### src/rtl/cc1200_pkg.sv
// Shared constants and gate-state encoding for the CC1200 transmit sample path.
package cc1200_pkg;

   localparam int SAMPLE_W      = 12;
   localparam int DEPTH_DEFAULT = 256;

   typedef enum logic [1:0] {
      GATE_IDLE  = 2'd0,
      GATE_ARMED = 2'd1,
      GATE_SEND  = 2'd2
   } gate_state_t;

endpackage

### src/rtl/cc1200_sfifo_mem.sv
// DEPTH x DATA_W simple dual-port sample store: synchronous write, registered
// read-before-write output.
module cc1200_sfifo_mem
   import cc1200_pkg::*;
#(
   parameter int DATA_W = SAMPLE_W,
   parameter int DEPTH  = DEPTH_DEFAULT,
   parameter int ADDR_W = $clog2(DEPTH)
) (
   input  logic              clk,
   input  logic              wr_en,
   input  logic [ADDR_W-1:0] wr_addr,
   input  logic [DATA_W-1:0] wr_data,
   input  logic [ADDR_W-1:0] rd_addr,
   output logic [DATA_W-1:0] rd_data
);

   logic [DATA_W-1:0] mem [DEPTH];

   always_ff @(posedge clk) begin
      if (wr_en) begin
         mem[wr_addr] <= wr_data;
      end
      rd_data <= mem[rd_addr];
   end

endmodule

### src/rtl/cc1200_tx_sample_fifo.sv
// FWFT sample FIFO feeding the CC1200 GetDataEn/GetData/Next_data interface,
// with a packet gate. Optional counters under CC1200_TXFIFO_STATS_EN.
module cc1200_tx_sample_fifo
   import cc1200_pkg::*;
#(
   parameter int DATA_W = SAMPLE_W,
   parameter int DEPTH  = DEPTH_DEFAULT,
   parameter int ADDR_W = $clog2(DEPTH)
) (
   input  logic              clk,
   input  logic              rstn,
   input  logic              in_valid,
   input  logic [DATA_W-1:0] in_data,
   output logic              in_ready,
   input  logic              flush,
   input  logic [ADDR_W:0]   pkt_thresh,
   output logic              get_data_en,
   output logic [DATA_W-1:0] get_data,
   input  logic              next_data,
   output logic [ADDR_W:0]   level,
   output logic              underflow
`ifdef CC1200_TXFIFO_STATS_EN
   ,
   output logic [15:0]       drop_cnt,
   output logic [15:0]       pkt_cnt_total
`endif
);

   localparam logic [ADDR_W:0] FULL_LVL = (ADDR_W+1)'(DEPTH);

   logic [ADDR_W-1:0] wr_ptr, rd_ptr, rd_addr;
   logic [ADDR_W:0]   level_q;
   logic              push, pop;
   logic              byp_sel;
   logic [DATA_W-1:0] byp_data, rd_q;
   gate_state_t       state, state_nxt;
   logic [ADDR_W:0]   thr_q, thr_nxt, pkt_cnt, pkt_cnt_nxt;
   logic              pkt_done;

   assign in_ready = (level_q != FULL_LVL);
   assign push     = in_valid && in_ready;
   assign pop      = next_data && (level_q != '0);
   assign rd_addr  = pop ? rd_ptr + ADDR_W'(1) : rd_ptr;
   assign level    = level_q;

   cc1200_sfifo_mem #(
      .DATA_W (DATA_W),
      .DEPTH  (DEPTH),
      .ADDR_W (ADDR_W)
   ) u_mem (
      .clk     (clk),
      .wr_en   (push && !flush),
      .wr_addr (wr_ptr),
      .wr_data (in_data),
      .rd_addr (rd_addr),
      .rd_data (rd_q)
   );

   // The registered read misses a sample written the same cycle it becomes
   // head, so that sample is carried in a one-cycle bypass register.
   always_ff @(posedge clk) begin
      if (!rstn || flush) begin
         wr_ptr   <= '0;
         rd_ptr   <= '0;
         level_q  <= '0;
         byp_sel  <= 1'b0;
         byp_data <= '0;
      end else begin
         if (push) begin
            wr_ptr   <= wr_ptr + ADDR_W'(1);
            byp_data <= in_data;
         end
         if (pop) begin
            rd_ptr <= rd_addr;
         end
         case ({push, pop})
            2'b10:   level_q <= level_q + (ADDR_W+1)'(1);
            2'b01:   level_q <= level_q - (ADDR_W+1)'(1);
            default: level_q <= level_q;
         endcase
         byp_sel <= push && (wr_ptr == rd_addr);
      end
   end

   assign get_data = (level_q == '0) ? '0 : (byp_sel ? byp_data : rd_q);

   always_ff @(posedge clk) begin
      if (!rstn || flush) begin
         underflow <= 1'b0;
      end else if (next_data && (level_q == '0)) begin
         underflow <= 1'b1;
      end
   end

   always_ff @(posedge clk) begin
      if (!rstn || flush) begin
         state   <= GATE_IDLE;
         thr_q   <= '0;
         pkt_cnt <= '0;
      end else begin
         state   <= state_nxt;
         thr_q   <= thr_nxt;
         pkt_cnt <= pkt_cnt_nxt;
      end
   end

   always_comb begin
      state_nxt   = state;
      thr_nxt     = thr_q;
      pkt_cnt_nxt = pkt_cnt;
      pkt_done    = 1'b0;
      case (state)
         GATE_IDLE: begin
            if ((pkt_thresh != '0) && (pkt_thresh <= FULL_LVL) && (level_q >= pkt_thresh)) begin
               thr_nxt     = pkt_thresh;
               pkt_cnt_nxt = '0;
               state_nxt   = GATE_ARMED;
            end
         end
         GATE_ARMED: begin
            if (pop) begin
               pkt_cnt_nxt = (ADDR_W+1)'(1);
               if (thr_q == (ADDR_W+1)'(1)) begin
                  state_nxt = GATE_IDLE;
                  pkt_done  = 1'b1;
               end else begin
                  state_nxt = GATE_SEND;
               end
            end
         end
         GATE_SEND: begin
            if (pop) begin
               pkt_cnt_nxt = pkt_cnt + (ADDR_W+1)'(1);
               if (pkt_cnt_nxt == thr_q) begin
                  state_nxt = GATE_IDLE;
                  pkt_done  = 1'b1;
               end
            end
         end
         default: state_nxt = GATE_IDLE;
      endcase
   end

   assign get_data_en = (state != GATE_IDLE);

`ifdef CC1200_TXFIFO_STATS_EN
   always_ff @(posedge clk) begin
      if (!rstn || flush) begin
         drop_cnt      <= '0;
         pkt_cnt_total <= '0;
      end else begin
         if (in_valid && !in_ready && (drop_cnt != 16'hFFFF)) begin
            drop_cnt <= drop_cnt + 16'd1;
         end
         if (pkt_done) begin
            pkt_cnt_total <= pkt_cnt_total + 16'd1;
         end
      end
   end
`else
   logic unused_done;
   assign unused_done = pkt_done;
`endif

endmodule

### config.mk
export PLATFORM = ihp-sg13g2
export DESIGN_NAME = cc1200_tx_sample_fifo
export DESIGN_NICKNAME = d
export VERILOG_FILES = /design/src/rtl/cc1200_pkg.sv /design/src/rtl/cc1200_sfifo_mem.sv /design/src/rtl/cc1200_tx_sample_fifo.sv
export SDC_FILE = /design/constraint.sdc
export NUM_CORES = 2
export LEC_CHECK = 0
export ABC_AREA = 1
export ABC_CLOCK_PERIOD_IN_PS = 2300
export BUFFER_PORTS_ARGS = -buffer_cell sg13g2_buf_2
export CAP_MARGIN = 40
export CORE_UTILIZATION = 58
export DETAILED_ROUTE_END_ITERATION = 10
export PLACE_DENSITY = 0.77
export SLEW_MARGIN = 20
export SYNTH_ARGS = -nofsm -noshare
export SYNTH_HDL_FRONTEND = slang
export SYNTH_SLANG_ARGS = --single-unit
### constraint.sdc
create_clock -name clk -period 2.3 [get_ports clk]
set_input_delay 0.115 -clock clk [delete_from_list [all_inputs] [get_ports clk]]
set_output_delay 0.115 -clock clk [all_outputs]
set_load 0.1 [all_outputs]
# Yosys cells after proc, flatten, opt, wreduce, memory -nomap -nowiden
# Memories as Yosys holds them, arrays and structs flattened. A register that Yosys moved wholly into a read port is not among the register bits.
# Index checks and enable logic that the tools add are counted.
dict set report word_totals {
  wordCells 65
  ram_bits 3072
  mem_count 1
  reg_bits 59
}
dict set report classes {
  magnitude_cmp 2
  reduce_logical 20
  eq_ne 12
  n_addsub 5
  muxes 16
}
# name words width read_ports rd_ports_with_merged_regs write_ports line_no
set memory_table {}
lappend memory_table {u_mem.mem 256 12 1 1 1 cc1200_sfifo_mem.sv:18} ;# logic [DATA_W-1:0] mem [DEPTH];
# operator n
set ops {}
lappend ops {{9-bit two-way mux} 3}
lappend ops {{9-bit case mux with 3 select lines} 1}
lappend ops {{12-bit two-way mux} 2}
lappend ops {{9-bit by 1-bit adder with 9-bit output, second input constant} 2}
lappend ops {{9-bit case mux with 2 select lines} 1}
lappend ops {{9-bit nonzero test} 2}
lappend ops {{8-bit by 1-bit adder with 8-bit output, second input constant} 2}
lappend ops {{2-bit two-way mux} 5}
lappend ops {{9-bit by 1-bit equality test with 1-bit output, second input constant} 1}
lappend ops {{9-bit equality test} 1}
lappend ops {{9-bit >= comparator} 1}
lappend ops {{9-bit <= comparator, second input constant} 1}
lappend ops {{9-bit logical NOT} 1}
lappend ops {{9-bit != test, second input constant} 1}
lappend ops {{9-bit by 1-bit subtractor with 9-bit output, second input constant} 1}
lappend ops {{8-bit equality test} 1}
lappend ops {{8-bit two-way mux} 1}
lappend ops {{2-bit != test, second input constant} 4}
lappend ops {{4-bit AND reduction} 2}
lappend ops {{1-bit logical AND} 7}
lappend ops {{2-bit case mux with 3 select lines} 1}
lappend ops {{2-bit by 1-bit equality test with 1-bit output, second input constant} 2}
lappend ops {{2-bit equality test, second input constant} 2}
lappend ops {{2-bit nonzero test} 2}
lappend ops {{6 further kinds} 8}

# Logic depth before layout (Yosys ltp)
dict set report logic_depth {
  depth_word 5
  ltp_mapped 27
  mapped_depth_nobuf 21
}

# Cells and area by module
# A second synthesis with hierarchy kept.
dict set report hier_totals {
  cells_unflattened 18523
  hier_area_um2 299609.8
}
# mod seq_area_each_um2 instances cells_each area_each_um2
set modules_own_cells {}
lappend modules_own_cells {cc1200_sfifo_mem 151081.5 1 18058 293145.4}
lappend modules_own_cells {cc1200_tx_sample_fifo 2890.3 1 465 6464.5}

# Worst setup path after synthesis
# No wires, ideal clock.
dict set report synth_timing {
  path_type {reg2reg}
  start {register level_q[2] (netlist: level[2])}
  end {register u_mem.rd_data[3] (read register of u_mem.mem)}
  t_required_ns 2.181
  setup_ns 0.119
  path_slack_ns -0.002
  path_stages_with_launch 25
  synth_period_minus_slack_ns 2.302
  arrival_ns 2.184
  cell_sequence {dfrbpq_1 > buf_4 > nor2_1 > nand2_2 > nor3_2 > buf_4 > nor2b_2 > buf_4 > nand4_1 > buf_4 > buf_16 > nor2_2 > xnor2_1 > buf_8 > inv_4 > buf_16 > buf_16 > buf_8 > buf_8 > a21oi_1 > nand2_1 > nand3_1 > nand3_1 > nand3_1 > nand2_2}
}
dict set report synth_via {
  elab_chain_len 3
}
# element line_no
set synth_lines {}
lappend synth_lines {{from (decl)} cc1200_tx_sample_fifo.sv:32} ;# logic [ADDR_W:0] level_q;
lappend synth_lines {{from (signal assigned)} cc1200_tx_sample_fifo.sv:77} ;# 2'b10: level_q <= level_q + (ADDR_W+1)'(1);
lappend synth_lines {{from (signal assigned)} cc1200_tx_sample_fifo.sv:78} ;# 2'b01: level_q <= level_q - (ADDR_W+1)'(1);
lappend synth_lines {{from (signal assigned)} cc1200_tx_sample_fifo.sv:79} ;# default: level_q <= level_q;
lappend synth_lines {{9-bit nonzero test} cc1200_tx_sample_fifo.sv:42} ;# assign pop = next_data && (level_q != '0);
lappend synth_lines {{1-bit logical AND} cc1200_tx_sample_fifo.sv:42}
lappend synth_lines {{8-bit two-way mux} cc1200_tx_sample_fifo.sv:43} ;# assign rd_addr = pop ? rd_ptr + ADDR_W'(1) : rd_ptr;
lappend synth_lines {{to (decl)} cc1200_sfifo_mem.sv:15} ;# output logic [DATA_W-1:0] rd_data
# Every way passes these cells.
# A chain may end at the register's enable or synchronous reset.

# Worst setup path in the final report
dict set report layout_timing {
  start {register level_q[4] (netlist: level[4])}
  end {register u_mem.rd_data[4] (read register of u_mem.mem)}
}
# The elaborated chain is that of the path after synthesis.

==> results.py <==
metrics = {
    "yosys": {
        "synth-seq-cells": 3143,
        "synth_top_area_cell": "dfrbpq_1",
        "synth.distinct_cells": 33,
        "synth_flop_cell": "dfrbpq_1",
        "synthTopCellsByCount": "nand2_1, o21ai_1, dfrbpq_1",
        "yosysTopAreaCellShare_pct": 51.9,
        "avgSynthCellArea_um2": 16.1,
        "yosys_warnings": 1,
        "syn_area_um2": 297000,
        "seq_area_frac_synth_pct": 51.9,
        "synth_most_common_cell": "nand2_1",
        "synthCells": 18400,
        "synthTopCellsByArea": "dfrbpq_1, nand2_1, o21ai_1, nand3_1, nand2b_1",
    },
    "power_and_ir_drop": {
        "clkPwrFrac_pct": 36.9,
        "power_density_nw_per_um2": 377,
        "power_leakage_nw": 12000,
        "ir_drop_uv": 24400,
        "internal_power_mw": 111,
        "seq_power_share_pct": 55.4,
        "switching_share_pct": 17.7,
        "power.switching_mw": 23.7,
        "comb_power_share_pct": 7.6,
    },
    "run": {
        "drv_cap": 0,
    },
    "die": {
        "coreArea_um2": 508000,
        "io_pins": 50,
        "start_util_pct": 58.4,
        "floorplan.tapcells": 0,
        "dieArea_um2": 563000,
        "rows": 188,
        "die_h_um": 750,
        "die_x_um": 750,
    },
    "cts": {
        "cts_buffers": 462,
        "cts-htree-levels": 6,
        "clk_path_buf_depth": 4,
        "cts_tree": "built",
        "clock-sinks": 3143,
        "root_buffer": "buf_16",
        "clk_pin_slew_ns": 0.03,
        "clock_latency_ns": 0.51,
    },
    "global_route": {
        "grt.total_usage_pct": 16.0,
        "overflow": 0,
        "grt_pass1_vias": 139000,
        "grt_pass1_wl_mm": 1070,
        "grt_max_degree": 17,
        "antenna_found_initial": 7,
    },
    "layout": {
        "synthToLayoutAreaGrowth_pct": 20.2,
        "stdcell_area_um2": 357000,
        "stdcell_count": 23800,
        "nets": 23800,
        "final_util_pct": 70.2,
        "final_layout_size_suffix_gt1_share_pct": 11.6,
    },
    "route": {
        "ant_nets": 0,
        "drt_iter0_markers": 12500,
        "wl_metal2_mm": 347,
        "drc": 0,
        "post_drt_wl_per_cell_um": 30.9,
        "first_pass_iters": 6,
        "vias": 146000,
        "wl_metal4_mm": 65.6,
        "wirelength_mm": 736,
        "wl_metal3_mm": 319,
        "avgViaCountPerCell": 6.14,
    },
    "placement": {
        "port_buffers": 49,
        "placed_cells": 23200,
        "place_area_um2": 329000,
        "gp_congestion": 0.529,
        "dp_slack_ns": -0.822,
        "dpl.hpwl_mm": 561,
    },
    "setup_path": {
        "cp-end-kind": "flop",
        "cp.required_ns": 2.69,
        "cp_max_fo": 8,
        "critPathArrivalTime_ns": 3.23,
        "start_kind": "flop",
        "crit_type": "flop to flop",
    },
    "sta": {
        "drv_fanout": 4,
        "fin_ws_ns": -0.534,
        "grt_setup_unrepaired": "true",
        "finalHoldViolCount": 0,
        "skew_ns": 0.0157,
        "setup_viol": 13,
        "fin_crit_ns": 2.83,
        "hold_slack_ns": 0.167,
        "fin_crit_sh_pct": 123,
        "max_clock_freq_mhz": 353,
        "drv_slew": 0,
        "worst_slew_margin_rel_pct": 73.2,
        "worst_pin_slew_ns": 0.672,
    },
    "worst_hold_path": {
        "hold_class": "primary input to flop",
    },
    "run_status": {
        "status": "finished, violations left",
        "violations": "fanout limit, setup timing",
    },
}
## logic make-up (layout without fill, tap and decap cells)
kind of cell           count (synthesis)  in the layout  share of synthesized area (%)
AND/OR/NAND/NOR                     9109           9109                           25.1
buffers and inverters               2280           4533                           11.0
XOR/XNOR                              40             40                          0.196
other                                  1           3144                        0.00245
flip-flops                          3143           3143                           51.9
multiplexers                           4              4                         0.0245
AO/OA/AOI/OAI                       3828           3828                           11.8
## stage by stage
step | power (mW) | TNS (ns)
2_1_floorplan | 81.1 | 0
3_3_place_gp | 84.3 | -12.12
3_5_place_dp | 84.4 | -13.22
4_1_cts | 134 | -4.87
5_1_grt | 137 | -7.53
6_report | 134 | -5.35
## sequential cells by signal (all words and copies together) (netlist names)
register,count
level,9
u_mem.rd_data,12
byp_data,12
underflow,1
byp_sel,1
pkt_cnt,9
state,2
u_mem.mem,3072
wr_ptr,8
thr_q,9
rd_ptr,8
## critical path, stage by stage, from the launching register on
cell      delay (ns)
dfrbpq_1        0.19
nor2_2          0.05
nand2_2         0.05
nor2_2          0.04
nand2_2         0.09
buf_2           0.11
nand3_1         0.19
nand2_2         0.09
nand2_2         0.14
buf_1           0.11
buf_2           0.08
buf_8           0.08
buf_8           0.09
buf_16          0.09
buf_2           0.10
buf_8           0.09
nand3_1         0.04
nand3_1         0.20
nand3_1         0.17
buf_8           0.11
nand3_1         0.30
nand2_1         0.11
nand3_1         0.09
nand2_1         0.06
## power by group through the flow
stage	clock [mW]	combinational (mW)	sequential [mW]
after floorplan	0	6.02	75.0
after global placement	0	9.18	75.1
after detailed placement	0	9.26	75.1
after CTS	49.3	9.73	74.5
after global routing	51.2	10.9	74.5
final	49.6	10.3	74.5
## layer usage
metal / track usage, % / part of all wire (%) / vias up
Metal5: 0.244 / 0.58 / -
Metal4: 1.72 / 8.9 / 195
Metal3: 25.4 / 43 / 7391
Metal2: 37.9 / 47 / 67900
Metal1: - / - / 70700
## timing repair
action                                  CTS  global route
setup buffers                            53            35
hold endpoints to repair                 34            17
pin swaps                               176           126
hold buffers                             22             1
gates resized for setup                 408           242
endpoints found under the setup margin  355          1177
## worst paths after layout
| kind | start | endpoint | slack, ns | cells past startpoint |
|---|---|---|---|---|
| max | level[4] | u_mem.rd_data[4] | -0.53 | 23 |
| min | in_data[8] | u_mem.mem[107][8] | 0.17 | 4 |
| max reg2reg | level[4] | u_mem.rd_data[4] | -0.53 | 23 |
| min reg2reg | u_mem.mem[57][1] | u_mem.mem[57][1] | 0.28 | 2 |
## cell type report
type / instances / area, um^2
flip-flops and latches: 3143 / 154000
fillers: 22800 / 151000
tie cells: 3143 / 22800
clock inverters: 1 / 5.44
clock buffers: 517 / 23500
multi-input cells: 13000 / 111000
diodes: 1 / 5.44
inverters: 320 / 1800
repair buffers: 3695 / 43800
## layout by cell type (no fill, tap or decap), types with 9 or more instances in the layout
| master | netlist | layout |
|---|---|---|
| nand2b_1 | 1681 | 1681 |
| nor2_2 | 11 | 35 |
| buf_2 | 387 | 769 |
| inv_1 | 311 | 309 |
| nand3b_1 | 99 | 99 |
| dlygate4sd3_1 | 0 | 23 |
| nor2b_1 | 53 | 39 |
| buf_16 | 133 | 605 |
| and2_1 | 10 | 9 |
| xnor2_1 | 33 | 33 |
| buf_1 | 469 | 1733 |
| o21ai_1 | 3413 | 3413 |
| nor3_1 | 27 | 27 |
| tiehi | 1 | 3143 |
| a21oi_1 | 379 | 352 |
| nand2_2 | 27 | 170 |
| buf_8 | 438 | 456 |
| dfrbpq_1 | 3143 | 3140 |
| a21oi_2 | 30 | 57 |
| buf_4 | 533 | 626 |
| nand3_1 | 2355 | 2355 |
| nand2b_2 | 14 | 14 |
| nor2_1 | 234 | 210 |
| nor2b_2 | 2 | 16 |
| nand2_1 | 4578 | 4435 |
Note: power is estimated with default switching activity, not from simulation.
